### src/rtl/vr_vc_converter.sv
`default_nettype none
// ============================================================================
// Module   : vr_vc_converter
// Brief    : Valid/ready slave to valid/credit master converter. Beats are
//            accepted only while at least one credit is held and appear on the
//            link through a single output register (one cycle of latency).
//            Optional build macro VR_VC_CREDIT_ERR_EN adds a sticky err_o flag
//            raised on a credit overflow.
// Revision : 1.0 - initial release
// ============================================================================
module vr_vc_converter #(
    parameter int DATA_WIDTH = 8,
    parameter int CREDIT_NUM = 2
) (
    input  logic                            clk,
    input  logic                            rst,
    input  logic [DATA_WIDTH-1:0]           s_data_i,
    input  logic                            s_valid_i,
    output logic                            s_ready_o,
    output logic [DATA_WIDTH-1:0]           m_data_o,
    output logic                            m_valid_o,
    input  logic                            m_credit_i,
    output logic [$clog2(CREDIT_NUM+1)-1:0] credit_cnt_o
`ifdef VR_VC_CREDIT_ERR_EN
    ,
    output logic                            err_o
`endif
);

    localparam int                 c_CNT_W   = $clog2(CREDIT_NUM + 1);
    localparam logic [c_CNT_W-1:0] c_CNT_MAX = c_CNT_W'(CREDIT_NUM);
    localparam logic [c_CNT_W-1:0] c_CNT_ONE = c_CNT_W'(1);

    logic [c_CNT_W-1:0]    r_cnt;
    logic [c_CNT_W-1:0]    w_cnt_nxt;
    logic                  r_valid;
    logic [DATA_WIDTH-1:0] r_data;
    logic                  w_ready;
    logic                  w_acc;
    logic                  w_overflow;

    // Ready depends only on the registered count, never on the same-cycle
    // credit input, so a credit arriving at zero is usable one cycle later.
    assign w_ready    = (r_cnt != '0);
    assign w_acc      = s_valid_i && w_ready;
    // A credit with nothing to consume it while already full would exceed the
    // receiver's buffer depth; the counter saturates instead of wrapping.
    assign w_overflow = m_credit_i && !w_acc && (r_cnt == c_CNT_MAX);

    // Next credit count: a send and a return in the same cycle cancel out.
    always_comb begin
        w_cnt_nxt = r_cnt;
        if (w_acc && !m_credit_i) begin
            w_cnt_nxt = r_cnt - c_CNT_ONE;
        end else if (!w_acc && m_credit_i && !w_overflow) begin
            w_cnt_nxt = r_cnt + c_CNT_ONE;
        end
    end

    // Credit counter and output register; reset drops any beat in flight.
    always_ff @(posedge clk) begin
        if (rst) begin
            r_cnt   <= '0;
            r_valid <= 1'b0;
            r_data  <= '0;
        end else begin
            r_cnt   <= w_cnt_nxt;
            r_valid <= w_acc;
            if (w_acc) begin
                r_data <= s_data_i;
            end
        end
    end

`ifdef VR_VC_CREDIT_ERR_EN
    logic r_err;

    // Sticky overflow flag, cleared only by reset.
    always_ff @(posedge clk) begin
        if (rst) begin
            r_err <= 1'b0;
        end else if (w_overflow) begin
            r_err <= 1'b1;
        end
    end

    assign err_o = r_err;
`endif

    assign s_ready_o    = w_ready;
    assign m_valid_o    = r_valid;
    assign m_data_o     = r_data;
    assign credit_cnt_o = r_cnt;

endmodule
`default_nettype wire

### config.mk
export PLATFORM = asap7
export DESIGN_NAME = vr_vc_converter
export DESIGN_NICKNAME = d
export VERILOG_FILES = /design/src/rtl/vr_vc_converter.sv
export SDC_FILE = /design/constraint.sdc
export NUM_CORES = 1
export LEC_CHECK = 0
export BUFFER_PORTS_ARGS = -buffer_cell BUFx2_ASAP7_75t_R
export CORE_AREA = 1 1 5.1 5.3
export CORNER = BC
export CTS_CLUSTER_DIAMETER = 50
export DETAILED_ROUTE_END_ITERATION = 6
export DIE_AREA = 0 0 6.1 6.3
export MAX_ROUTING_LAYER = M5
export PLACE_DENSITY = 0.73
export SETUP_SLACK_MARGIN = 2.0
export SYNTH_ARGS = -nofsm -noshare
export SYNTH_HDL_FRONTEND = slang
export SYNTH_SLANG_ARGS = --single-unit
### constraint.sdc
# times in ps, capacitances in fF
create_clock -name clk -period 350 [get_ports clk]
set_input_delay 70 -clock clk [delete_from_list [all_inputs] [get_ports clk]]
set_output_delay 70 -clock clk [all_outputs]
set_load 3 [all_outputs]
### asap7_excerpts/config.mk
# Some lines of asap7/config.mk
# The design's config.mk overrides what is set with ?=.
export DONT_USE_CELLS          = *x1p*_ASAP7* *xp*_ASAP7*
export DONT_USE_CELLS          += SDF* ICG*
export MIN_ROUTING_LAYER       ?= M2
export MIN_CLK_ROUTING_LAYER   ?= M4
export MAX_ROUTING_LAYER       ?= M7
### asap7_excerpts/tech.lef
# Some lines of asap7/lef/asap7_tech_1x_201209.lef
LAYER M2
  TYPE ROUTING ;
  DIRECTION HORIZONTAL ;
  WIDTH 0.018 ;
  PITCH 0.045 0.036 ;
END M2
LAYER M3
  TYPE ROUTING ;
  DIRECTION VERTICAL ;
  PITCH 0.036 ;
  WIDTH 0.018 ;
END M3
LAYER M4
  TYPE ROUTING ;
  DIRECTION HORIZONTAL ;
  PITCH 0.048 ;
  WIDTH 0.024 ;
END M4
LAYER M5
  TYPE ROUTING ;
  DIRECTION VERTICAL ;
  PITCH 0.048 ;
  WIDTH 0.024 ;
END M5
LAYER M6
  TYPE ROUTING ;
  DIRECTION HORIZONTAL ;
  PITCH 0.064 ;
  WIDTH 0.032 ;
END M6
LAYER M7
  TYPE ROUTING ;
  DIRECTION VERTICAL ;
  PITCH 0.064 ;
  WIDTH 0.032 ;
  TYPE ROUTING ;
  DIRECTION VERTICAL ;
END M7
# Some lines of asap7/lef/asap7sc7p5t_28_R_1x_220121a.lef
SITE asap7sc7p5t
  CLASS CORE ;
  SIZE 0.054 BY 0.270 ;
END asap7sc7p5t
### asap7_excerpts/setRC.tcl
# Some lines of asap7/setRC.tcl
# Resistance in kohm and capacitance in fF, per um of wire. Final timing uses extracted values instead.
set_layer_rc -layer M2 -resistance 4.62311E-02 -capacitance 1.84542E-01
set_layer_rc -layer M3 -resistance 3.63251E-02 -capacitance 1.53955E-01
set_layer_rc -layer M4 -resistance 2.03083E-02 -capacitance 1.89434E-01
set_layer_rc -layer M5 -resistance 1.93005E-02 -capacitance 1.71593E-01
set_layer_rc -layer M6 -resistance 1.18619E-02 -capacitance 1.76146E-01
set_layer_rc -layer M7 -resistance 1.25311E-02 -capacitance 1.47030E-01
set_wire_rc -signal -resistance 3.23151E-02 -capacitance 1.73323E-01
set_wire_rc -clock -resistance 5.13971E-02 -capacitance 1.44549E-01
### asap7_excerpts/cells.lib
/* An excerpt, not the whole library; the values are those that the flow read. It holds, for a
   selection of cell families, the type with the most total area after synthesis of the first run.
   It also covers part of the worst setup path after synthesis of the first run. Some of that path's
   arcs have their delay table, with only the index points near the path's slews and loads. Further
   tables are examples, with their first few index points only. All files have the units and
   conditions of the first. Other cells, attributes and tables are omitted. */
/* asap7/lib/NLDM/asap7sc7p5t_AO_RVT_FF_nldm_211120.lib.gz */
library (asap7sc7p5t_AO_RVT_FF_nldm_211120) {
  delay_model : table_lookup;
  capacitive_load_unit (1,ff);
  leakage_power_unit : "1pW";
  time_unit : "1ps";
  voltage_unit : "1V";
  input_threshold_pct_fall : 50;
  input_threshold_pct_rise : 50;
  nom_temperature : 0;
  nom_voltage : 0.77;
  output_threshold_pct_fall : 50;
  output_threshold_pct_rise : 50;
  slew_lower_threshold_pct_fall : 10;
  slew_lower_threshold_pct_rise : 10;
  slew_upper_threshold_pct_fall : 90;
  slew_upper_threshold_pct_rise : 90;
  operating_conditions (PVT_0P77V_0C) {
    process : 1;
    temperature : 0;
    voltage : 0.77;
  }
  cell (AO21x1_ASAP7_75t_R) {
    area : 0.08748;
    leakage_power () {
      value : 82.0151;
    }
    pin (Y) {
      direction : output;
      function : "(A1 * A2) + (B)";
    }
    pin (A1) {
      direction : input;
      capacitance : 0.620008;
    }
    pin (A2) {
      direction : input;
      capacitance : 0.634173;
    }
    pin (B) {
      direction : input;
      capacitance : 0.634463;
    }
  }
}
/* asap7/lib/NLDM/asap7sc7p5t_INVBUF_RVT_FF_nldm_220122.lib.gz */
library (asap7sc7p5t_INVBUF_RVT_FF_nldm_211120) {
  lu_table_template (delay_template_7x7_x1) {
    variable_1 : input_net_transition;
    variable_2 : total_output_net_capacitance;
  }
  cell (BUFx6f_ASAP7_75t_R) {
    area : 0.1458;
    pin (Y) {
      direction : output;
      function : "A";
      timing () {
        related_pin : "A";
        timing_sense : positive_unate;
        timing_type : combinational;
        cell_rise (delay_template_7x7_x1) {
          index_1 ("10, 20");
          index_2 ("2.88, 5.76, 11.52");
          values ( \
            "12.7552, 14.4453, 17.3573", \
            "15.2904, 17.0001, 19.9247" \
          );
        }
      }
    }
    pin (A) {
      direction : input;
      capacitance : 1.33316;
    }
  }
  cell (INVx1_ASAP7_75t_R) {
    area : 0.04374;
    leakage_power () {
      value : 32.6162;
    }
    pin (Y) {
      direction : output;
      function : "!A";
    }
    pin (A) {
      direction : input;
      capacitance : 0.683716;
    }
  }
}
/* asap7/lib/NLDM/asap7sc7p5t_OA_RVT_FF_nldm_211120.lib.gz */
library (asap7sc7p5t_OA_RVT_FF_nldm_211120) {
  cell (OA211x2_ASAP7_75t_R) {
    area : 0.11664;
    leakage_power () {
      value : 109.87;
    }
    pin (Y) {
      direction : output;
      function : "(A1 * B * C) + (A2 * B * C)";
    }
    pin (A1) {
      direction : input;
      capacitance : 0.541166;
    }
    pin (A2) {
      direction : input;
      capacitance : 0.570419;
    }
    pin (B) {
      direction : input;
      capacitance : 0.437017;
    }
    pin (C) {
      direction : input;
      capacitance : 0.447261;
    }
  }
}
/* asap7/lib/NLDM/asap7sc7p5t_SIMPLE_RVT_FF_nldm_211120.lib.gz */
library (asap7sc7p5t_SIMPLE_RVT_FF_nldm_250407) {
  lu_table_template (delay_template_7x7) {
    variable_1 : input_net_transition;
    variable_2 : total_output_net_capacitance;
  }
  cell (NAND2x2_ASAP7_75t_R) {
    area : 0.1458;
    pin (Y) {
      direction : output;
      function : "(!A) + (!B)";
      timing () {
        related_pin : "A";
        timing_sense : negative_unate;
        timing_type : combinational;
        cell_rise (delay_template_7x7) {
          index_1 ("20, 40");
          index_2 ("1.44, 2.88");
          values ( \
            "12.2252, 14.6549", \
            "16.3774, 19.5022" \
          );
        }
      }
    }
    pin (A) {
      direction : input;
      capacitance : 2.09909;
    }
    pin (B) {
      direction : input;
      capacitance : 2.22176;
    }
  }
}
/* asap7/lib/NLDM/asap7sc7p5t_SEQ_RVT_FF_nldm_220123.lib */
library (asap7sc7p5t_SEQ_RVT_FF_nldm_220123) {
  lu_table_template (delay_template_7x7) {
    variable_1 : input_net_transition;
    variable_2 : total_output_net_capacitance;
  }
  power_lut_template (passive_power_template_7x1) {
    variable_1 : input_transition_time;
  }
  cell (DFFHQNx1_ASAP7_75t_R) {
    area : 0.2916;
    leakage_power () {
      value : 150.698;
    }
    pin (QN) {
      direction : output;
      function : "IQN";
      timing () {
        related_pin : "CLK";
        timing_sense : non_unate;
        timing_type : rising_edge;
        cell_fall (delay_template_7x7) {
          index_1 ("5, 10");
          index_2 ("2.88, 5.76, 11.52");
          values ( \
            "41.5655, 50.4255, 65.2031", \
            "43.095, 51.954, 66.7169" \
          );
        }
      }
    }
    pin (CLK) {
      direction : input;
      capacitance : 0.52201;
      internal_power () {
        when : "(!D * !QN)";
        fall_power (passive_power_template_7x1) {
          index_1 ("5, 10");
          values ( \
            "0.729938, 0.724046" \
          );
        }
      }
    }
    pin (D) {
      direction : input;
      capacitance : 0.62135;
    }
    ff (IQN,IQNN) {
      clocked_on : "CLK";
      next_state : "!D";
    }
  }
}
* Use of the excerpt's cells after synthesis of the first run
** Instances and area
- DFFHQNx1 :: number 11, area 3.208 um^2
- OA211x2 :: number 9, area 1.050 um^2
- AO21x1 :: number 10, area 0.875 um^2
- INVx1 :: number 13, area 0.569 um^2
- BUFx6f :: number 1, area 0.146 um^2
- NAND2x2 :: number 1, area 0.146 um^2
- types not in the excerpt (9) :: number 10, area 1.035 um^2
- total :: number 55, area 7.028 um^2

* Cell delays on the worst setup path before layout of the first run
Ideal clock, no wire load.
** Launch
- Path kind :: register -> output
- Launch clock arrival :: 0.0 ps
** Arc by arc
- DFFHQNx1 :: pins CLK to QN, edge in and out rise to fall, slew at the input 0.0 ps, load capacitance 4.66 fF, cell delay 45.5 ps
- NAND2x2 :: pins A to Y, edge in and out fall to rise, slew at the input 33.1 ps, load capacitance 2.41 fF, cell delay 16.9 ps
- BUFx6f :: pins A to Y, edge in and out rise to rise, slew at the input 18.4 ps, load capacitance 8.72 fF, cell delay 18.1 ps
** End of the path
- Arrival :: 80.5 ps
- Data required time :: 280.0 ps
- Slack :: 199.5 ps

==> impl_metrics.ini, run 1 <==
[sta]
timing.hold.ws_ps = 44.71
max_freq_mhz = 4899
post-route-period-util_pct = 58.32
hold_violations = 0
setup_viol = 0
post-route-min-period_ps = 204.1
slew_viol_final = 0
slew_headroom_pct = 86.52
skew_ps = 1.660
tns_ps = 0
rsz0062_at_grt = false
worst_pin_slew_ps = 43.14

[synthesis]
synth_top_area_cell = DFFHQNx1
synth-seq-cells = 11
netlist.area_leader.share_pct = 45.64
ys_types = 15
synth_area_leaders = DFFHQNx1 46%, OA211x2 15%, AO21x1 12%
avgSynthCellArea_um2 = 0.1278
syn_area_um2 = 7.028
synth_cells = 55
synth_compound_area_share_pct = 29.88
synth_comb_area_leader = compound AO/OA/AOI/OAI gates
synthAdderAreaFrac_pct = 0
synth_fp_nets = 67
ys_seq_area_share_pct = 45.64
synthXorXnorAreaFrac_pct = 2.282
yosys.area_share.simple_pct = 9.959
synth-warning-count = 1

[detailed_routing]
drc = 0
drtIter0Drc = 4
wirelength_um = 134
dr.pass1.iters = 2
routedWlPerCell_um = 1.218
vias_per_cell = 5.045
antenna_left = 0
vias = 555

[floorplanning]
die_area_um2 = 38.43
core_area_um2 = 16.40
fp.dieH_um = 6.300
start_util_pct = 42.85
io_pins = 24
fp.dieW_um = 6.100
rows = 15

[clock_network]
post_cts_resized = 0
cts_hold_buf = 0
cts_buffers = 3
cts_tree = done
cts_root_buffer = BUFx2
clk_pin_slew_ps = 17
htreeDepth = 1
ctsLongestPathBuffers = 2
clkLatencyLatePin_ps = 30
cts_setup_buffers = 0
clock_sinks = 11

[power_and_ir_drop]
power_density_mw_per_mm2 = 13250
totalPowerFinal_mw = 0.1298
power_leakage_nw = 5.550
ir_drop_mv = 3.805

[cells_and_area]
layout.nets = 93
final_cell_mix = 26 x BUFx2, 13 x INVx1, 11 x DFFHQNx1, 10 x AO21x1, 9 x OA211x2
antenna_cells = 0
multiInputGateArea_um2 = 2.960
drive_gt1_share_pct = 48.75
syn2layout_area_growth_pct = 39.41
fillers = 101
register_area_um2 = 3.208
final_common_cell = BUFx2

[setup_path]
worstPathRequired_ps = 280
cpMaxStageDelayCell = DFFHQNx1
cp-end-kind = primary output
max_stage_delay_ps = 54
crit_arrival_ps = 134
critPathMaxFanout = 11
critPathLaunchType = flip-flop
path_class = reg2out
crit_chain = NAND2x2 -> BUFx2

[grt]
grt_pass1_vias = 545
grt_use_total_pct = 6.068
grt_pass1_wl_um = 217
gr-total-overflow = 0
grt_max_degree = 15

[hold_path]
holdCritPathClass = in2reg

[run_status]
status = finished, final reports clean

[placed_design]
gp_congestion = 0.5007
port_buffers = 23
dp_hpwl_um = 105.2

[run]
maxCapViolCount = 0
-- metal layers --
layer	GRT usage, %	wire length, um	part of all wire [%]
M2	9.091	52	39
M3	7.974	58	43
M4	1.950	12	9.0
M5	4.244	12	9.0
M6	-	0	0
M7	-	0	0
-- registers in the layout, indices dropped and copies added (netlist names) --
| register | cells |
|---|---|
| m_valid_o | 1 |
| m_data_o | 8 |
| credit_cnt_o | 2 |
-- Yosys cell counts --
cell type	instances
XOR2x2	1
OR3x1	1
AND3x1	1
INVx2	1
NAND2x2	1
AOI211x1	1
INVx1	13
AND4x1	1
OR4x1	1
AO21x1	10
OA211x2	9
NAND2x1	2
BUFx3	1
DFFHQNx1	11
BUFx6f	1
-- where the power goes --
| group | switching, mW | total [mW] | internal (mW) |
|---|---|---|---|
| clock network | 0.0176 | 0.0483 | 0.0307 |
| logic | 0.0136 | 0.0273 | 0.0136 |
| registers | 0.00194 | 0.0542 | 0.0523 |
-- final cells by class --
cell class                 count  area share, %
timing repair buffer          23          17.11
clock buffer                   4          4.613
inverter                      14          6.399
multi-input combinational     28          30.21
tap                           30          8.929
sequential                    11          32.74
-- final timing paths --
| path | from | cells past startpoint | slack, ps | end |
|---|---|---|---|---|
| worst max-delay path | credit_cnt_o[0]$_SDFFE_PP0P_ | 2 | 146 | s_ready_o |
| worst max register to register | credit_cnt_o[0]$_SDFFE_PP0P_ | 3 | 211 | m_data_o[5]$_SDFFE_PP0P_ |
| worst min register to register | credit_cnt_o[0]$_SDFFE_PP0P_ | 2 | 56 | credit_cnt_o[1]$_SDFFE_PP0P_ |
| worst min-delay path | rst | 2 | 45 | credit_cnt_o[0]$_SDFFE_PP0P_ |
-- stage by stage --
step,setup slack [ps],instance area [um2],cells,utilization [%]
2_1_floorplan,199.5,7.028,55,-
3_3_place_gp,176.8,9.346,106,56.98
3_5_place_dp,175.5,9.346,106,56.98
4_1_cts,145.4,9.798,110,59.73
5_1_grt,140.5,9.798,110,59.73
6_report,145.9,9.798,110,59.73
-- cells by family (layout without fill, tap and decap cells) --
family / Yosys count / in the layout
xor gates and xnor gates: 1 / 1
DFF: 11 / 11
and+or+nand+nor: 7 / 7
buffers and inverters: 16 / 41
AOI/OAI and AO/OA: 20 / 20
-- worst max-delay path: cells and delay by family (launching register included) --
kind	cells	cell delay, ps
flip-flops	1	54
buffers and inverters	1	23
AND/OR/NAND/NOR	1	27
No activity file was read; power rests on OpenSTA's default activity.
==> run 2, diff against run 1 <==
Settings changed: ABC_AREA from default to 1, CORE_AREA 1 1 5.1 5.3 to 1 1 5.3 5.5, DIE_AREA 0 0 6.1 6.3 to 0 0 6.3 6.5, PLACE_DENSITY 0.73 to 0.76.
Clock period 350 ps to 210 ps, I/O delays scaled along.
==> run 2 against run 1 <==
Effect of this change: combinational power rose to 4.2 times the previous value; total power rose by 120%; sequential power rose by 130%; clock-buffer cell count did not move; core utilization fell by 0.48 points; register-to-register slack got worse by 160 ps; worst setup slack got worse by 120 ps; largest power group unchanged; synthesized area rose by 20%; flip-flop and latch count did not move; synthesized cell count rose by 15%; highest routed layer unchanged; die area rose by 6.6%.
==> impl_metrics.ini, run 2 <==
[run_status]
status = finished, final reports clean

[hold_path]
holdCritPathClass = in2reg

[setup_path]
cpMaxStageDelayCell = DFFHQNx1
critPathMaxFanout = 6
cp-end-kind = primary output
path_class = reg2out
critPathLaunchType = flip-flop
max_stage_delay_ps = 59
worstPathRequired_ps = 168
crit_arrival_ps = 138
crit_chain = NAND2x2 -> BUFx2

[clock_network]
cts_root_buffer = BUFx2
ctsLongestPathBuffers = 2
htreeDepth = 1
cts_hold_buf = 0
cts_buffers = 3
cts_tree = done
cts_setup_buffers = 0
clkLatencyLatePin_ps = 29
clk_pin_slew_ps = 15
post_cts_resized = 0
clock_sinks = 11

[synthesis]
synth_top_area_cell = DFFHQNx1
ys_types = 13
synth_most_common_cell = INVx1
syn_area_um2 = 8.456
synth_cells = 63
synth_fp_nets = 75
synth_area_leaders = DFFHQNx1 38%, AOI211x1 17%, NOR2x1 10%
synthFlopType = DFFHQNx1
synth-seq-cells = 11
netlist.area_leader.share_pct = 37.93
ys_seq_area_share_pct = 37.93
avgSynthCellArea_um2 = 0.1342
postSynth.asyncResetShare_pct = 0
synth_top_cells_by_count = 16 x INVx1, 11 x DFFHQNx1, 10 x NOR2x1
synth-warning-count = 1

[power_and_ir_drop]
power_density_mw_per_mm2 = 26560
totalPowerFinal_mw = 0.2901
power_leakage_nw = 5.178
ir_drop_mv = 6.658

[placed_design]
port_buffers = 23
dp_hpwl_um = 109.1
gp_congestion = 0.5231
placed_area_um2 = 10.63

[floorplanning]
io_pins = 24
rows = 16
core_area_um2 = 18.43
start_util_pct = 45.88
fp.dieW_um = 6.300
fp.dieH_um = 6.500
die_area_um2 = 40.95

[detailed_routing]
drc = 0
vias_per_cell = 4.773
wl_m2_um = 54
routedWlPerCell_um = 1.118
drtIter0Drc = 0
dr.pass1.iters = 1
wirelength_um = 133
vias = 568
m4WireLength_um = 5
antenna_left = 0
wl_m3_um = 61

[sta]
rsz0062_at_grt = false
slew_headroom_pct = 79.64
slew_viol_final = 0
skew_ps = 1.509
setup_viol = 0
post-route-period-util_pct = 85.63
hold_violations = 0
post-route-min-period_ps = 179.8
tns_ps = 0
max_freq_mhz = 5561
worst_pin_slew_ps = 65.14

[cells_and_area]
fillers = 120
final_common_cell = BUFx2
layout.nets = 100
final_cell_mix = 27 x BUFx2, 16 x INVx1, 11 x DFFHQNx1, 10 x NOR2x1, 8 x AOI211x1
antenna_cells = 0
fin_area_um2 = 10.92
utilization_pct = 59.26
largest_reg_flops = 8
syn2layout_area_growth_pct = 29.14
drive_gt1_share_pct = 35.63

[grt]
grt_max_degree = 18
grt_pass1_vias = 563
grt_pass1_wl_um = 231
grt_use_total_pct = 5.956
gr-total-overflow = 0

[run]
maxCapViolCount = 0
## run 2: changes by cell type after synthesis, moves of 3 or more
cell      previous run  this run
NOR2x1               0        10
AO21x1              10         0
OA211x2              9         0
AOI211x1             1         8
AOI21x1              0         4
INVx1               13        16
## run 2: layout make-up
cell class / count / area (um2) / share of cell area [%]
clock buffers: 4 / 0.2916 / 2.670
multi-input cells: 33 / 4.112 / 37.65
flip-flops and latches: 11 / 3.208 / 29.37
inverters: 16 / 0.6998 / 6.409
well taps: 32 / 0.9331 / 8.545
repair buffers: 23 / 1.677 / 15.35
## run 2: report_power, final
part           internal, mW  switching (mW)
registers             0.105          0.0162
logic                0.0465          0.0699
clock network        0.0253          0.0267
total                 0.177           0.113
## run 2: kinds of logic (layout without fill, tap and decap cells)
| family | after synthesis | count (layout) | share of synthesized area, % |
|---|---|---|---|
| compound gates | 15 | 15 | 26.03 |
| flops | 11 | 11 | 37.93 |
| xor+xnor | 1 | 1 | 1.897 |
| buf+inv | 19 | 43 | 13.45 |
| simple gates | 17 | 17 | 20.69 |
## run 2: final timing paths
check                                             startpoint                       end  slack, ps  depth (start not counted)
worst max-delay path            credit_cnt_o[0]$_SDFFE_PP0P_                 s_ready_o         30                          2
worst max register to register  credit_cnt_o[0]$_SDFFE_PP0P_  m_data_o[4]$_SDFFE_PP0P_         50                          4
worst min register to register      m_data_o[5]$_SDFFE_PP0P_  m_data_o[5]$_SDFFE_PP0P_         40                          1
worst min-delay path                             s_data_i[5]  m_data_o[5]$_SDFFE_PP0P_         26                          3
## run 2: critical path, delay by kind of cell (launching register included)
family                 cells  cell delay (ps)
DFF                        1               59
and+or+nand+nor            1               26
buffers and inverters      1               22
## run 2: routing by layer
| metal | up-vias | global-route usage (%) | part of all wire, % |
|---|---|---|---|
| M1 | 243 | - | - |
| M2 | 278 | 9.009 | 41 |
| M3 | 28 | 8.150 | 46 |
| M4 | 19 | 2.200 | 3.8 |
| M5 | 0 | 3.383 | 8.3 |
| M6 | 0 | - | 0 |
| M7 | - | - | 0 |
## run 2: through the flow
stage	cells	hold slack (ps)	setup WS, ps
6_report	119	26.20	30.18
5_1_grt	119	24.33	25.37
4_1_cts	119	25.69	30.16
3_5_place_dp	115	40.01	50.06
3_3_place_gp	115	40.19	52.93
2_1_floorplan	63	38.98	52.01
==> run 3, diff against run 2 <==
Settings changed: CELL_PAD_IN_SITES_DETAIL_PLACEMENT from default to 0, CELL_PAD_IN_SITES_GLOBAL_PLACEMENT from default to 1, CORE_AREA 1 1 5.3 5.5 to 1 1 5.9 6.1, DIE_AREA 0 0 6.3 6.5 to 0 0 6.9 7.1, HOLD_SLACK_MARGIN from default to 12.0, TNS_END_PERCENT from default to 10.
==> run 3 against run 2 <==
Effect of this change: clock skew decreased by 0.36 ps; fmax rose by 0.82%; die area is 20% higher; critical path type unchanged; sequential share of layout area decreased by 0.31 points; worst setup slack improved by 1.5 ps; critical path depth unchanged; sequential power about the same; wire length down 3.0%; global-route usage shrank 1.2 points.
==> impl_metrics.ini, run 3 (same netlist as run 2, synthesis figures left out) <==
[run_status]
status = finished, final reports clean

[grt]
grt_pass1_wl_um = 226
grt_use_total_pct = 4.707
top_usage_layer = M2
gr-usage-m2_pct = 7.652
use_m3_pct = 6.645
grt_max_degree = 18
use_m4_pct = 1.503
grt_pass1_vias = 569
gr-total-overflow = 0

[clock_network]
ctsLongestPathBuffers = 2
clock_sinks = 11
post_cts_resized = 0
cts_buffers = 3
clk_pin_slew_ps = 15
htreeDepth = 1
cts_tree = done
clkLatencyLatePin_ps = 29
cts_root_buffer = BUFx2
cts_setup_buffers = 0
cts_hold_buf = 0

[floorplanning]
fp.dieW_um = 6.900
core_area_um2 = 23.62
rows = 18
io_pins = 24
die_area_um2 = 48.99
fp.dieH_um = 7.100
start_util_pct = 35.80

[cells_and_area]
fillers = 129
register_area_um2 = 3.208
largest_reg_flops = 8
utilization_pct = 46.73
multiInputGateArea_um2 = 4.112
antenna_cells = 0
final_cell_mix = 27 x BUFx2, 16 x INVx1, 11 x DFFHQNx1, 10 x NOR2x1, 8 x AOI211x1
syn2layout_area_growth_pct = 30.52
layout.nets = 100
fin_area_um2 = 11.04
final_common_cell = BUFx2
drive_gt1_share_pct = 35.63

[detailed_routing]
dr.pass1.iters = 2
drtIter0Drc = 4
drc = 0
antenna_left = 0
vias_per_cell = 4.398
vias = 541
routedWlPerCell_um = 1.049
wirelength_um = 129

[setup_path]
crit_chain = NAND2x2 -> BUFx2
rr_worst_depth = 4
max_stage_delay_ps = 58
crit_arrival_ps = 136
crit_start = credit_cnt_o[0]$_SDFFE_PP0P_
worst-path-buf-inv = 1
path_depth = 2
cp-end-kind = primary output
critPathLaunchType = flip-flop
cp_top_family = flip-flops
cpMaxStageDelayCell = DFFHQNx1
path_class = reg2out
r2r-start = credit_cnt_o[0]$_SDFFE_PP0P_
worstPathRequired_ps = 168
critPathMaxFanout = 6

[placed_design]
port_buffers = 23
gp_congestion = 0.5432
dp_hpwl_um = 108.7
placed_area_um2 = 10.75

[hold_path]
holdCritPathClass = in2reg
holdPathStages = 3
hp-start = s_data_i[1]

[sta]
rsz0062_at_grt = false
slew_headroom_pct = 79.52
slew_viol_final = 0
timing.hold.ws_ps = 26.19
worst_pin_slew_ps = 65.54
tns_ps = 0
setup_viol = 0
skew_ps = 1.153
post-route-min-period_ps = 178.4
max_freq_mhz = 5607
hold_violations = 0
post-route-period-util_pct = 84.93

[power_and_ir_drop]
ir_drop_mv = 6.037
switching_share_pct = 38.69
power_leakage_nw = 5.178
seqPwrFrac_pct = 42.0
pwr-share-comb_pct = 40.1
power_density_mw_per_mm2 = 26190
p_sw_mw = 0.1118
p_int_mw = 0.1772
clkPwrFrac_pct = 17.9

[run]
maxCapViolCount = 0
[run 3: cell counts in the layout (fill, tap and decap cells not counted)]
Identical to the previous run, type by type.
[run 3: power groups by stage]
stage               logic (mW)  registers, mW  clock network (mW)
finish                   0.116          0.121              0.0517
global placement         0.117          0.124                   0
detailed placement       0.117          0.124                   0
global route             0.122          0.123              0.0552
floorplan                0.100          0.119                   0
CTS                      0.118          0.122              0.0525
[run 3: final cells by class]
class	instances	area share, %
clock buffers	4	2.642
inverters	16	6.341
multi-input cells	33	37.25
flip-flops and latches	11	29.06
well taps	36	9.511
repair buffers	23	15.19
[run 3: worst paths after layout]
path,slack [ps],to
setup reg to reg,51,m_data_o[4]$_SDFFE_PP0P_
hold reg to reg,40,m_data_o[7]$_SDFFE_PP0P_
setup / recovery,32,s_ready_o
hold / removal,26,m_data_o[1]$_SDFFE_PP0P_
[run 3: stage by stage]
stage                     power, mW  worst slack, ps  instances
after floorplan              0.2193            52.01         63
after global placement       0.2416            52.61        119
after detailed placement     0.2419            50.41        119
after CTS                    0.2918            30.77        123
after global routing         0.3000            25.69        123
final                        0.2890            31.64        123
[run 3: per-layer routing]
layer  share of wire [%]  vias to the layer above  routed length (um)
M1                     -                      243                   -
M4                   3.9                       16                   5
M2                    44                      256                  57
M7                     0                        -                   0
M3                    45                       26                  58
M5                   5.4                        0                   7
M6                     0                        0                   0
[run 3: worst register-to-register path, delay by kind of cell (launching register included)]
family             cells  stage delay [ps]
and+or+nand+nor        3               75
DFF                    1               60
AOI/OAI and AO/OA      1               12
